**src/rtl/fir_pkg.sv**
```systemverilog
// Shared FIR definitions: sample type, width helper and saturation used by the
// FIR stage and its downstream decimator.
package fir_pkg;

  localparam int FIR_SAMPLE_W = 16;

  typedef logic signed [FIR_SAMPLE_W-1:0] fir_sample_t;

  function automatic int clog2(input int unsigned value);
    int r;
    r = 0;
    while ((32'd1 << r) < value) begin
      r++;
    end
    return r;
  endfunction

  // Clamps a signed value into the range of a signed width-bit number.
  function automatic logic signed [63:0] sat_to_width(input logic signed [63:0] value,
                                                       input int unsigned      width);
    logic signed [63:0] hi;
    logic signed [63:0] lo;
    hi = (64'sd1 <<< (width - 1)) - 64'sd1;
    lo = -(64'sd1 <<< (width - 1));
    if (value > hi) begin
      return hi;
    end
    if (value < lo) begin
      return lo;
    end
    return value;
  endfunction

endpackage

```
**src/rtl/fir_out_fifo.sv**
```systemverilog
// Small synchronous FIFO with a zero-masked head output; a push into a full
// FIFO is accepted only when a pop frees a slot in the same cycle.
module fir_out_fifo
  import fir_pkg::*;
#(
  parameter int WIDTH = 8,
  parameter int DEPTH = 4
) (
  input  logic             clk,
  input  logic             reset_n,
  input  logic             push_i,
  input  logic             pop_i,
  input  logic [WIDTH-1:0] din_i,
  output logic [WIDTH-1:0] head_o,
  output logic             full_o,
  output logic             empty_o
);

  localparam int AW = clog2(DEPTH);

  logic [WIDTH-1:0] mem_q [DEPTH];
  logic [AW-1:0]    wr_ptr_q, wr_ptr_d;
  logic [AW-1:0]    rd_ptr_q, rd_ptr_d;
  logic [AW:0]      count_q, count_d;
  logic             do_push;
  logic             do_pop;

  assign full_o  = (count_q == (AW + 1)'(DEPTH));
  assign empty_o = (count_q == '0);
  assign do_pop  = pop_i && !empty_o;
  assign do_push = push_i && (!full_o || do_pop);
  assign head_o  = empty_o ? '0 : mem_q[rd_ptr_q];

  always_comb begin
    wr_ptr_d = wr_ptr_q;
    rd_ptr_d = rd_ptr_q;
    count_d  = count_q;
    if (do_push) begin
      wr_ptr_d = wr_ptr_q + AW'(1);
    end
    if (do_pop) begin
      rd_ptr_d = rd_ptr_q + AW'(1);
    end
    case ({do_push, do_pop})
      2'b10:   count_d = count_q + (AW + 1)'(1);
      2'b01:   count_d = count_q - (AW + 1)'(1);
      default: count_d = count_q;
    endcase
  end

  always_ff @(posedge clk or negedge reset_n) begin
    if (!reset_n) begin
      wr_ptr_q <= '0;
      rd_ptr_q <= '0;
      count_q  <= '0;
    end else begin
      wr_ptr_q <= wr_ptr_d;
      rd_ptr_q <= rd_ptr_d;
      count_q  <= count_d;
    end
  end

  // Storage carries no reset; the head is masked while the FIFO is empty.
  always_ff @(posedge clk) begin
    if (do_push) begin
      mem_q[wr_ptr_q] <= din_i;
    end
  end

endmodule

```
**src/rtl/fir_decimator.sv**
```systemverilog
// Boxcar decimate-by-DECIM with shift, saturation and a backpressured output FIFO.
// Define FIR_DECIM_ROUND_EN to round half-up before the shift instead of truncating.
module fir_decimator
  import fir_pkg::*;
#(
  parameter int IN_W       = FIR_SAMPLE_W,
  parameter int OUT_W      = 8,
  parameter int DECIM      = 4,
  parameter int SHIFT      = 4,
  parameter int FIFO_DEPTH = 4
) (
  input  logic             clk,
  input  logic             reset_n,
  input  logic             in_valid,
  input  logic [IN_W-1:0]  in_data,
  output logic             out_valid,
  input  logic             out_ready,
  output logic [OUT_W-1:0] out_data,
  output logic             overflow,
  output logic             drop
);

  localparam int PH_W  = clog2(DECIM);
  localparam int ACC_W = IN_W + PH_W;

  logic signed [ACC_W-1:0] acc_q, acc_d;
  logic [PH_W-1:0]         phase_q, phase_d;
  logic [OUT_W-1:0]        stage_q, stage_d;
  logic                    stage_valid_q, stage_valid_d;
  logic                    overflow_q, overflow_d;

  logic signed [ACC_W-1:0] in_ext;
  logic signed [ACC_W-1:0] sum;
  logic signed [ACC_W:0]   sum_ext;
  logic signed [ACC_W:0]   scaled;
  logic signed [63:0]      scaled_w;
  logic signed [63:0]      sat_w;
  logic                    clamped;
  logic                    group_done;
  logic                    fifo_full;
  logic                    fifo_empty;

  assign in_ext     = {{PH_W{in_data[IN_W-1]}}, in_data};
  assign sum        = acc_q + in_ext;
  assign group_done = in_valid && (phase_q == PH_W'(DECIM - 1));

  // One extra bit of headroom so the rounding offset can never wrap the sum.
`ifdef FIR_DECIM_ROUND_EN
  localparam logic signed [ACC_W:0] ROUND_K = (ACC_W + 1)'(1) << (SHIFT - 1);
  assign sum_ext = {sum[ACC_W-1], sum} + ROUND_K;
`else
  assign sum_ext = {sum[ACC_W-1], sum};
`endif

  assign scaled   = sum_ext >>> SHIFT;
  assign scaled_w = {{(63 - ACC_W){scaled[ACC_W]}}, scaled};
  assign sat_w    = sat_to_width(scaled_w, OUT_W);
  assign clamped  = (sat_w != scaled_w);

  always_comb begin
    acc_d         = acc_q;
    phase_d       = phase_q;
    stage_d       = stage_q;
    stage_valid_d = 1'b0;
    overflow_d    = overflow_q;
    if (group_done) begin
      acc_d         = '0;
      phase_d       = '0;
      stage_d       = sat_w[OUT_W-1:0];
      stage_valid_d = 1'b1;
      if (clamped) begin
        overflow_d = 1'b1;
      end
    end else if (in_valid) begin
      acc_d   = sum;
      phase_d = phase_q + PH_W'(1);
    end
  end

  always_ff @(posedge clk or negedge reset_n) begin
    if (!reset_n) begin
      acc_q         <= '0;
      phase_q       <= '0;
      stage_q       <= '0;
      stage_valid_q <= 1'b0;
      overflow_q    <= 1'b0;
    end else begin
      acc_q         <= acc_d;
      phase_q       <= phase_d;
      stage_q       <= stage_d;
      stage_valid_q <= stage_valid_d;
      overflow_q    <= overflow_d;
    end
  end

  fir_out_fifo #(
    .WIDTH (OUT_W),
    .DEPTH (FIFO_DEPTH)
  ) u_fifo (
    .clk     (clk),
    .reset_n (reset_n),
    .push_i  (stage_valid_q),
    .pop_i   (out_ready),
    .din_i   (stage_q),
    .head_o  (out_data),
    .full_o  (fifo_full),
    .empty_o (fifo_empty)
  );

  // Full implies non-empty, so out_ready alone tells whether a slot frees up.
  assign drop      = stage_valid_q && fifo_full && !out_ready;
  assign out_valid = !fifo_empty;
  assign overflow  = overflow_q;

endmodule

```
**config.mk**
```make
export PLATFORM = ihp-sg13g2
export DESIGN_NAME = fir_decimator
export DESIGN_NICKNAME = d
export VERILOG_FILES = /design/src/rtl/fir_pkg.sv /design/src/rtl/fir_out_fifo.sv /design/src/rtl/fir_decimator.sv
export SDC_FILE = /design/constraint.sdc
export NUM_CORES = 1
export LEC_CHECK = 0
export BUFFER_PORTS_ARGS = -buffer_cell sg13g2_buf_4
export CORE_MARGIN = 25
export CORE_UTILIZATION = 30
export DETAILED_ROUTE_END_ITERATION = 16
export GPL_TIMING_DRIVEN = 0
export PLACE_DENSITY = 0.56
export SYNTH_ARGS = -nofsm -noshare
export SYNTH_HDL_FRONTEND = slang
export SYNTH_SLANG_ARGS = --single-unit
```
**constraint.sdc**
```tcl
create_clock -name clk -period 2 [get_ports clk]
set_input_delay 0.1 -clock clk [delete_from_list [all_inputs] [get_ports clk]]
set_output_delay 0.1 -clock clk [all_outputs]
set_load 0.02 [all_outputs]
```
* Yosys cells after proc, flatten, opt, wreduce, memory -nomap -nowiden
Memories as Yosys holds them, arrays and structs flattened. Cells that the tools add are included.
Word-level totals: bits of input ports 20, output and inout bits 11, memories kept 1, logic and storage cells 51, flip-flop bits (word level) 37, memory bits (writable) 32
Memories:
- u_fifo.mem_q | depth 4, bits a word 8, rd ports 1, clocked after memory_dff 0, write ports 1, line fir_out_fifo.sv:21 | logic [WIDTH-1:0] mem_q [DEPTH];
Cells by class: reduce and logical (&&, ||, !) cells 13, $lt $le $gt $ge 2, mux-type cells 16, add/subtract/negate cells 6, equal/unequal tests 5
Operators by type and width (number):
- two-way mux 64 bit | 4
- inequality test 64 x 14 -> 1 bit | 1
- two-way mux 18 bit | 2
- adder 18 x 16 -> 18 bit | 1
- > comparator 14 x 8 -> 1 bit, second input constant | 1
- < comparator 14 x 8 -> 1 bit, second input constant | 1
- two-way mux 8 bit | 1
- adder 2 x 1 -> 2 bit, second input constant | 3
- two-way mux 1 bit | 6
- case mux 3 bit (2 select lines) | 1
- logical AND 1 bit | 5
- equality test 2 bit, second input constant | 2
- two-way mux 2 bit | 2
- nonzero test 2 bit | 2
- adder 3 x 1 -> 3 bit, second input constant | 1
- equality test 3 bit, second input constant | 1
- zero test 1 bit | 3
- zero test 3 bit | 1
- subtractor 3 x 1 -> 3 bit, second input constant | 1
- equality test 2 x 1 -> 1 bit, second input constant | 1
- AND reduction 2 bit | 1
- logical OR 1 bit | 1

* Depth between registers and ports, before layout
Gate-level depths: netlist (run 1).
depth after elaboration 8, depth in mapped cells 13, mapped depth without buffers 10

* Cells and area by module
Synthesis (run 1) repeated with hierarchy kept, for this count alone.
Unflattened totals: cell total of the unflattened synthesis 438, area, all modules 7654.7 um2
Modules (own cells, without submodules):
- fir_decimator | cells each 301, area each 4183.7 um2, instances 1
- fir_out_fifo | cells each 137, area each 3470.9 um2, instances 1

* Least setup slack after synthesis (run 1)
No wires, ideal clock.
kind register -> register, start register acc_q[7], end register stage_q[6], period minus slack after synthesis 1769 ps, stages on the path, launching flop included 13, path slack 231 ps, arrival 1639 ps, buffers on the path 2, required time 1870 ps, cells stage by stage dfrbpq_1 -> buf_16 -> xor2_1 -> nand2_2 -> nor4_2 -> a21o_2 -> a21oi_2 -> a221oi_1 -> xor2_1 -> a21o_2 -> buf_8 -> and2_1 -> o21ai_1
Between the ends: longest elaborated chain between the ends 6
Ends and longest elaborated chain:
- from (decl) | line fir_decimator.sv:26 | logic signed [ACC_W-1:0] acc_q, acc_d;
- from (signal assigned) | line fir_decimator.sv:82 | acc_q <= '0;
- from (signal assigned) | line fir_decimator.sv:88 | acc_q <= acc_d;
- adder 18 x 16 -> 18 bit (*) | line fir_decimator.sv:44 | assign sum = acc_q + in_ext;
- < comparator 14 x 8 -> 1 bit | line fir_pkg.sv:28 | if (value < lo) begin
- two-way mux 1 bit (2 in a row) | line fir_pkg.sv:28
- two-way mux 64 bit | line fir_pkg.sv:31 | return value;
- two-way mux 64 bit (*) | line fir_pkg.sv:28
- to (signal assigned) | line fir_decimator.sv:90 | stage_q <= stage_d;
- to (decl) | line fir_decimator.sv:28 | logic [OUT_W-1:0] stage_q, stage_d;
Mark *: on every way between the ends. The rest lies on a longest branch, timed or not. The select of a mux whose other input is x is not followed. A chain may end at the register's enable or synchronous reset.

* Worst setup path after layout (run 1)
start register acc_q[7], end register stage_q[2]
The elaborated chain is that of the path after synthesis.

==> out/results.ini, run 1 <==
[floorplan]
dieWidth_um = 208.5
tap-cell-count = 0
floorplan.core_area_mm2 = 0.02447
floorplan.initialDensity_pct = 30.79
rows = 41
floorplan.die.height_um = 208.5
design.die.area_mm2 = 0.04347
io_pins = 31

[sta]
worst_max_slew_pin_slew_ns = 0.3783
final-setup-viol-count = 0
timing_hold_violations_final = 0
setup_tns_ns = 0
layout_setup_ws_ns = 0.1133
slew_headroom_pct = 84.91
worst_hold_slack_ns = 0.06097
fanout_violations = 1
clock-skew-final_ns = 0.004682
fin_crit_ns = 1.887
clock.fmax_mhz = 530.0
setup_repair_after_global_routing_missed_its_margin = yes
min_period_over_period_pct = 94.34
finalMaxSlewViolations = 0

[setup_path]
endpoint_kind = flip-flop
worst_path_maximum_fanout = 6
crit_path_start_kind = flip-flop
cell_chain_of_the_critical_path = buf_1, and3_1, a21o_1, or4_1, a21oi_2, nor2_1, a221oi_1, xor2_1, buf_2, a21o_2, buf_8, and2_1, o21ai_1
cp.depth = 13
kind_of_critical_path = reg2reg
crit_path_buffers_inverters = 3
reg2reg_depth = 13
critical_path_required_ns = 2.16
cpLargestDelayFamily = compound AO/OA/AOI/OAI gates
crit_path_max_incr_delay_ns = 0.21
critical_path_arrival_ns = 2.04
cp_slowest_cell = sg13g2_dfrbpq_2

[finish]
area_growth_syn_to_layout_pct = 22.68
register_area_mm2 = 0.003387
n_antenna_cell = 0
multi_input_comb_area_mm2 = 0.003759
post-route-cell-area_mm2 = 0.009244
finalCoreUtilization_pct = 37.77
fin_nets = 571
post_route_cells_drive_above_1_share_pct = 13.21
n_fill_cell = 1550

[global_routing]
grt_pass1_vias = 3514
antenna_found_initial = 0
grt-ovfl-total = 0
track_usage_pct = 4.715
grt_first_pass_wirelength_mm = 22.97
grt_max_degree = 17

[detailed_routing]
routed-wl-metal3_mm = 6.576
vias_per_cell = 5.946
detail_route.iter0.violations = 134
wl_metal2_mm = 7.665
drt_wl_total_mm = 14.39
ant_nets = 0
routed_wire_length_per_instance_um = 25.70
drt_first_pass_iters = 4
wl_metal4_um = 147
vias = 3330
drcViolationCount = 0

[min_path]
worst_hold_path_stage_count = 4
timing.hold.worst.class = in2reg

[synth]
synth.cell_area_mm2 = 0.007535
synthFlopType = sg13g2_dfrbpq_1
synth_area_per_cell_um2 = 17.16
ys_seq_elements = 69
synth_compound_gate_area_share_pct = 12.52
synthTopCellsByCount = 69 x sg13g2_dfrbpq_1, 46 x sg13g2_o21ai_1, 35 x sg13g2_mux2_1, 30 x sg13g2_nand2_1, 30 x sg13g2_nor2_1
synthDistinctLibCells = 38
synth_seq_area_share_pct = 44.86
yosys.area_share.xor_xnor_pct = 6.550
synthMuxAreaShare_pct = 12.47
synth_comb_area_leader = simple AND/OR/NAND/NOR gates
largest_cells_by_area_after_synthesis = sg13g2_dfrbpq_1 45%, sg13g2_mux2_1 8.4%, sg13g2_o21ai_1 5.5%, sg13g2_xnor2_1 4.2%, sg13g2_mux4_1 4.0%
synth-warning-count = 1
yosysTopAreaCell = sg13g2_dfrbpq_1
synthDominantCellAreaShare_pct = 44.86
most_frequent_cell_after_synthesis = sg13g2_dfrbpq_1
synthesis.instances = 439
synth_simple_gate_area_share_pct = 17.94

[power_and_ir_drop]
ir_worst_vdd_uv = 5369
power.density_mw_per_mm2 = 795.6
p_leak_nw = 1009

[placed_design]
post_dp_cell_area_mm2 = 0.008268
routabilityCongestion = 0.4611
placement.setup.worst_slack_ns = -0.1303
dp_hpwl_mm = 11.00
io_buffer_count = 26

[clock_network]
clk_root_buffer_cell = sg13g2_buf_8
clkSinkCount = 69
numCtsBuffers = 17
tritoncts = built
clock_transition_at_path_regs_ns = 0.03
h-tree-depth = 4
worst_skew_pair.late_latency_ns = 0.29
cts_max_path_buffers = 2

[run_status]
violations = max-fanout violations
run_status = finished, violations left

[run]
maxCapViolations = 0

[sequential cells by signal, indices dropped and copies added (netlist names)]
register	count
acc_q	18
overflow	1
phase_q	2
stage_q	8
stage_valid_q	1
u_fifo.count_q	3
u_fifo.mem_q	32
u_fifo.rd_ptr_q	2
u_fifo.wr_ptr_q	2
[cell type report]
class                      instances  area share [%]
buffer                            26           2.748
clock buffer                      17           8.106
clock inverter                    11          0.6477
inverter                          22           1.295
multi-input combinational        319           40.67
sequential                        69           36.64
tie                               32           2.512
timing repair buffer              64           7.380
[placed cells by master, fill, tap and decap left out, drive strengths merged, types with 5 or more instances in the layout]
| cell type | Yosys | final |
|---|---|---|
| nand3 | 9 | 9 |
| nand2 | 33 | 33 |
| mux2 | 35 | 35 |
| nor2b | 11 | 11 |
| dfrbpq | 69 | 69 |
| inv | 22 | 33 |
| buf | 28 | 106 |
| tiehi | 1 | 32 |
| mux4 | 8 | 8 |
| xnor2 | 22 | 22 |
| nor3 | 14 | 14 |
| and2 | 13 | 13 |
| nand4 | 5 | 5 |
| a22oi | 6 | 6 |
| o21ai | 46 | 46 |
| nor2 | 30 | 30 |
| a21o | 12 | 12 |
| a21oi | 26 | 26 |
| or2 | 8 | 8 |
| or3 | 8 | 8 |
| xor2 | 12 | 12 |
[worst reg2reg max path: stages (launching register included)]
cell             delay (ns)
sg13g2_dfrbpq_2        0.21
sg13g2_buf_1           0.09
sg13g2_and3_1          0.10
sg13g2_a21o_1          0.16
sg13g2_or4_1           0.20
sg13g2_a21oi_2         0.11
sg13g2_nor2_1          0.07
sg13g2_a221oi_1        0.20
sg13g2_xor2_1          0.11
sg13g2_buf_2           0.11
sg13g2_a21o_2          0.14
sg13g2_buf_8           0.08
sg13g2_and2_1          0.09
sg13g2_o21ai_1         0.09
[through the flow]
step | instances | power, mW
after floorplan | 470 | 4.871
after global placement | 496 | 5.440
after CTS | 549 | 7.330
final | 560 | 7.355
after detailed placement | 514 | 5.553
after global routing | 560 | 7.792
[worst paths after layout]
| kind | slack [ns] | end | start |
|---|---|---|---|
| setup / recovery | 0.11 | stage_q[2]$_DFFE_PN0P_ | acc_q[7]$_DFFE_PN0P_ |
| hold / removal | 0.06 | acc_q[0]$_DFFE_PN0P_ | in_data[0] |
| setup reg to reg | 0.11 | stage_q[2]$_DFFE_PN0P_ | acc_q[7]$_DFFE_PN0P_ |
| hold reg to reg | 0.28 | phase_q[1]$_DFFE_PN0P_ | phase_q[1]$_DFFE_PN0P_ |
| max in group asynchronous | 0.85 | stage_q[0]$_DFFE_PN0P_ | reset_n |
| min in group asynchronous | 0.37 | stage_q[7]$_DFFE_PN0P_ | reset_n |
[repair_timing]
action / in CTS / in global routing
setup buffers: 6 / 13
hold buffers: 1 / 0
pin swaps: 5 / 24
resized for setup: 2 / 12
endpoints found under the setup margin: 8 / 8
endpoints found under the hold margin: 1 / 0
[routing by layer]
layer | up-vias | track usage (%) | share of wire, %
Metal1 | 1788 | - | -
Metal3 | 31 | 7.994 | 46
Metal5 | - | 0 | 0
Metal2 | 1511 | 11.16 | 53
Metal4 | 0 | 0.03074 | 1.0
[report_power, final]
group,switching (mW),internal [mW]
Clock,0.504,1.21
Sequential,0.281,2.74
Combinational,1.28,1.34
[logic make-up after synthesis]
group	after synthesis
mux	43
buf+inv	50
simple gates	148
compound gates	94
xor+xnor	34
flops	69
other cells	1
(Power assumes the default switching activity.)
==> inputs of run 2 (changes only) <==
Settings changed: SETUP_SLACK_MARGIN set to 0.15.
==> out/results.ini, run 2 (synthesized netlist as in run 1, its figures left out) <==
[run_status]
run_status = finished, violations left
violations = max-fanout violations

[clock_network]
clk_root_buffer_cell = sg13g2_buf_8
h-tree-depth = 4
cts_max_path_buffers = 2
clock_transition_at_path_regs_ns = 0.03
tritoncts = built
clkSinkCount = 69
numCtsBuffers = 17
worst_skew_pair.late_latency_ns = 0.29

[placed_design]
post_dp_cell_area_mm2 = 0.008268
dp_hpwl_mm = 11.00
routabilityCongestion = 0.4611
dp_cell_count = 514
io_buffer_count = 26
placement.setup.worst_slack_ns = -0.1303

[sta]
layout_setup_ws_ns = 0.01916
setup_repair_after_global_routing_missed_its_margin = yes
clock.fmax_mhz = 504.8
worst_max_slew_pin_slew_ns = 0.3757
finalMaxSlewViolations = 0
fanout_violations = 1
worst_hold_slack_ns = 0.06105
slew_headroom_pct = 85.02
clock-skew-final_ns = 0.004965
timing_hold_violations_final = 0
fin_crit_ns = 1.981
final-setup-viol-count = 0
min_period_over_period_pct = 99.04

[floorplan]
rows = 41
floorplan.core_area_mm2 = 0.02447
tap-cell-count = 0
design.die.area_mm2 = 0.04347
dieWidth_um = 208.5
floorplan.initialDensity_pct = 30.79
io_pins = 31
floorplan.die.height_um = 208.5

[setup_path]
kind_of_critical_path = reg2reg
critical_path_arrival_ns = 2.16
reg2reg_depth = 16
crit_path_max_incr_delay_ns = 0.20
crit_path_start_kind = flip-flop
cp.depth = 16
crit_path_buffers_inverters = 6
cell_chain_of_the_critical_path = buf_4, buf_4, o21ai_1, o21ai_1, a21o_1, buf_8, a21oi_2, buf_1, nor2_2, a221oi_1, xor2_1, buf_2, a21o_2, buf_8, a21oi_1, or2_1
cpLargestDelayFamily = compound AO/OA/AOI/OAI gates
critical_path_required_ns = 2.18
cp_slowest_cell = sg13g2_a221oi_1
worst_path_maximum_fanout = 8
endpoint_kind = flip-flop

[power_and_ir_drop]
internal_power_mw = 5.393
power.density_mw_per_mm2 = 796.3
power.sequential.fraction_pct = 40.0
p_leak_nw = 998.4
sw_share_pct = 28.36
power.share.combinational_pct = 37.2
clkPwrFrac_pct = 22.8
ir_worst_vdd_uv = 7988
power_switching_mw = 2.136

[detailed_routing]
top_layer = Metal4
drcViolationCount = 0
vias = 3434
vias_per_cell = 5.910
drt_first_pass_iters = 4
ant_nets = 0
wl_metal4_um = 212
routed-wl-metal3_mm = 6.635
routed_wire_length_per_instance_um = 25.38
detail_route.iter0.violations = 149
drt_wl_total_mm = 14.74
wl_metal2_mm = 7.895

[global_routing]
grt-ovfl-total = 0
grt_pass1_vias = 3568
grt_max_degree = 17
antenna_found_initial = 0
grt_first_pass_wirelength_mm = 23.46
track_usage_pct = 4.812

[run]
maxCapViolations = 0

[finish]
final_cell_mix = 70 x sg13g2_buf_1, 66 x sg13g2_dfrbpq_1, 46 x sg13g2_o21ai_1
largest_register_ffs = 32
mostFrequentLayoutCell = sg13g2_buf_1
finalCoreUtilization_pct = 38.64
fin_nets = 592
leading_registers_by_flop_count = u_fifo.mem_q x32, acc_q x18, stage_q x8
n_antenna_cell = 0
layoutNonFillerInstCount = 581
max_flop_register = u_fifo.mem_q
area_growth_syn_to_layout_pct = 25.50
post_route_cells_drive_above_1_share_pct = 14.11
post-route-cell-area_mm2 = 0.009457

[min_path]
worst_hold_path_stage_count = 4
timing.hold.worst.class = in2reg

[run 2: cell count changes in the layout (fill, tap and decap cells not counted), sizes merged]
cell / before / now
buf: 106 / 127
[run 2: final cells by class]
class / instances / area [um2]
Fill cell: 1540 / 15020
Multi-Input combinational cell: 319 / 3783
Sequential cell: 69 / 3386
Timing Repair Buffer: 83 / 812.9
Clock buffer: 17 / 749.3
Buffer: 28 / 313.9
Tie cell: 32 / 232.2
Inverter: 22 / 119.8
Clock inverter: 11 / 59.88
[run 2: power groups by stage]
stage / logic (mW) / clock network (mW) / registers (mW)
3_5_place_dp: 2.52 / 0 / 3.03
4_1_cts: 2.68 / 1.74 / 3.02
2_1_floorplan: 1.94 / 0 / 2.94
5_1_grt: 3.08 / 1.81 / 3.08
3_3_place_gp: 2.44 / 0 / 3.00
6_report: 2.80 / 1.72 / 3.01
[run 2: routing by layer]
metal   track usage [%]  up-vias
Metal1                -     1830
Metal2            11.55     1561
Metal5                0        -
Metal4          0.03074        0
Metal3            8.034       43
[run 2: repair_timing]
action                                  4_1_cts  5_1_grt
setup buffers                                28       10
hold buffers                                  1        0
gates cloned                                  0        0
gates resized for setup                       9        9
pin swaps                                    18       20
endpoints found under the hold margin         1        0
endpoints found under the setup margin        9       11
[run 2: stage by stage]
stage / setup TNS, ns / power (mW)
5_1_grt: -0.6353 / 7.968
2_1_floorplan: 0 / 4.871
6_report: 0 / 7.530
3_3_place_gp: -0.4745 / 5.440
4_1_cts: 0 / 7.437
3_5_place_dp: -0.7762 / 5.553
[run 2: path summary, 6_finish.rpt]
| kind | end | slack, ns | startpoint |
|---|---|---|---|
| max | overflow$_DFFE_PN0P_ | 0.02 | acc_q[9]$_DFFE_PN0P_ |
| min reg2reg | phase_q[1]$_DFFE_PN0P_ | 0.28 | phase_q[1]$_DFFE_PN0P_ |
| max reg2reg | overflow$_DFFE_PN0P_ | 0.02 | acc_q[9]$_DFFE_PN0P_ |
| min in group asynchronous | stage_q[7]$_DFFE_PN0P_ | 0.37 | reset_n |
| max in group asynchronous | stage_q[0]$_DFFE_PN0P_ | 0.84 | reset_n |
| min | acc_q[0]$_DFFE_PN0P_ | 0.06 | in_data[0] |
[run 2: worst register-to-register path: stages, from the launching register on]
cell             delay, ns
sg13g2_dfrbpq_1       0.17
sg13g2_buf_4          0.07
sg13g2_buf_4          0.09
sg13g2_o21ai_1        0.09
sg13g2_o21ai_1        0.11
sg13g2_a21o_1         0.16
sg13g2_buf_8          0.09
sg13g2_a21oi_2        0.09
sg13g2_buf_1          0.10
sg13g2_nor2_2         0.04
sg13g2_a221oi_1       0.20
sg13g2_xor2_1         0.11
sg13g2_buf_2          0.12
sg13g2_a21o_2         0.14
sg13g2_buf_8          0.08
sg13g2_a21oi_1        0.10
sg13g2_or2_1          0.09
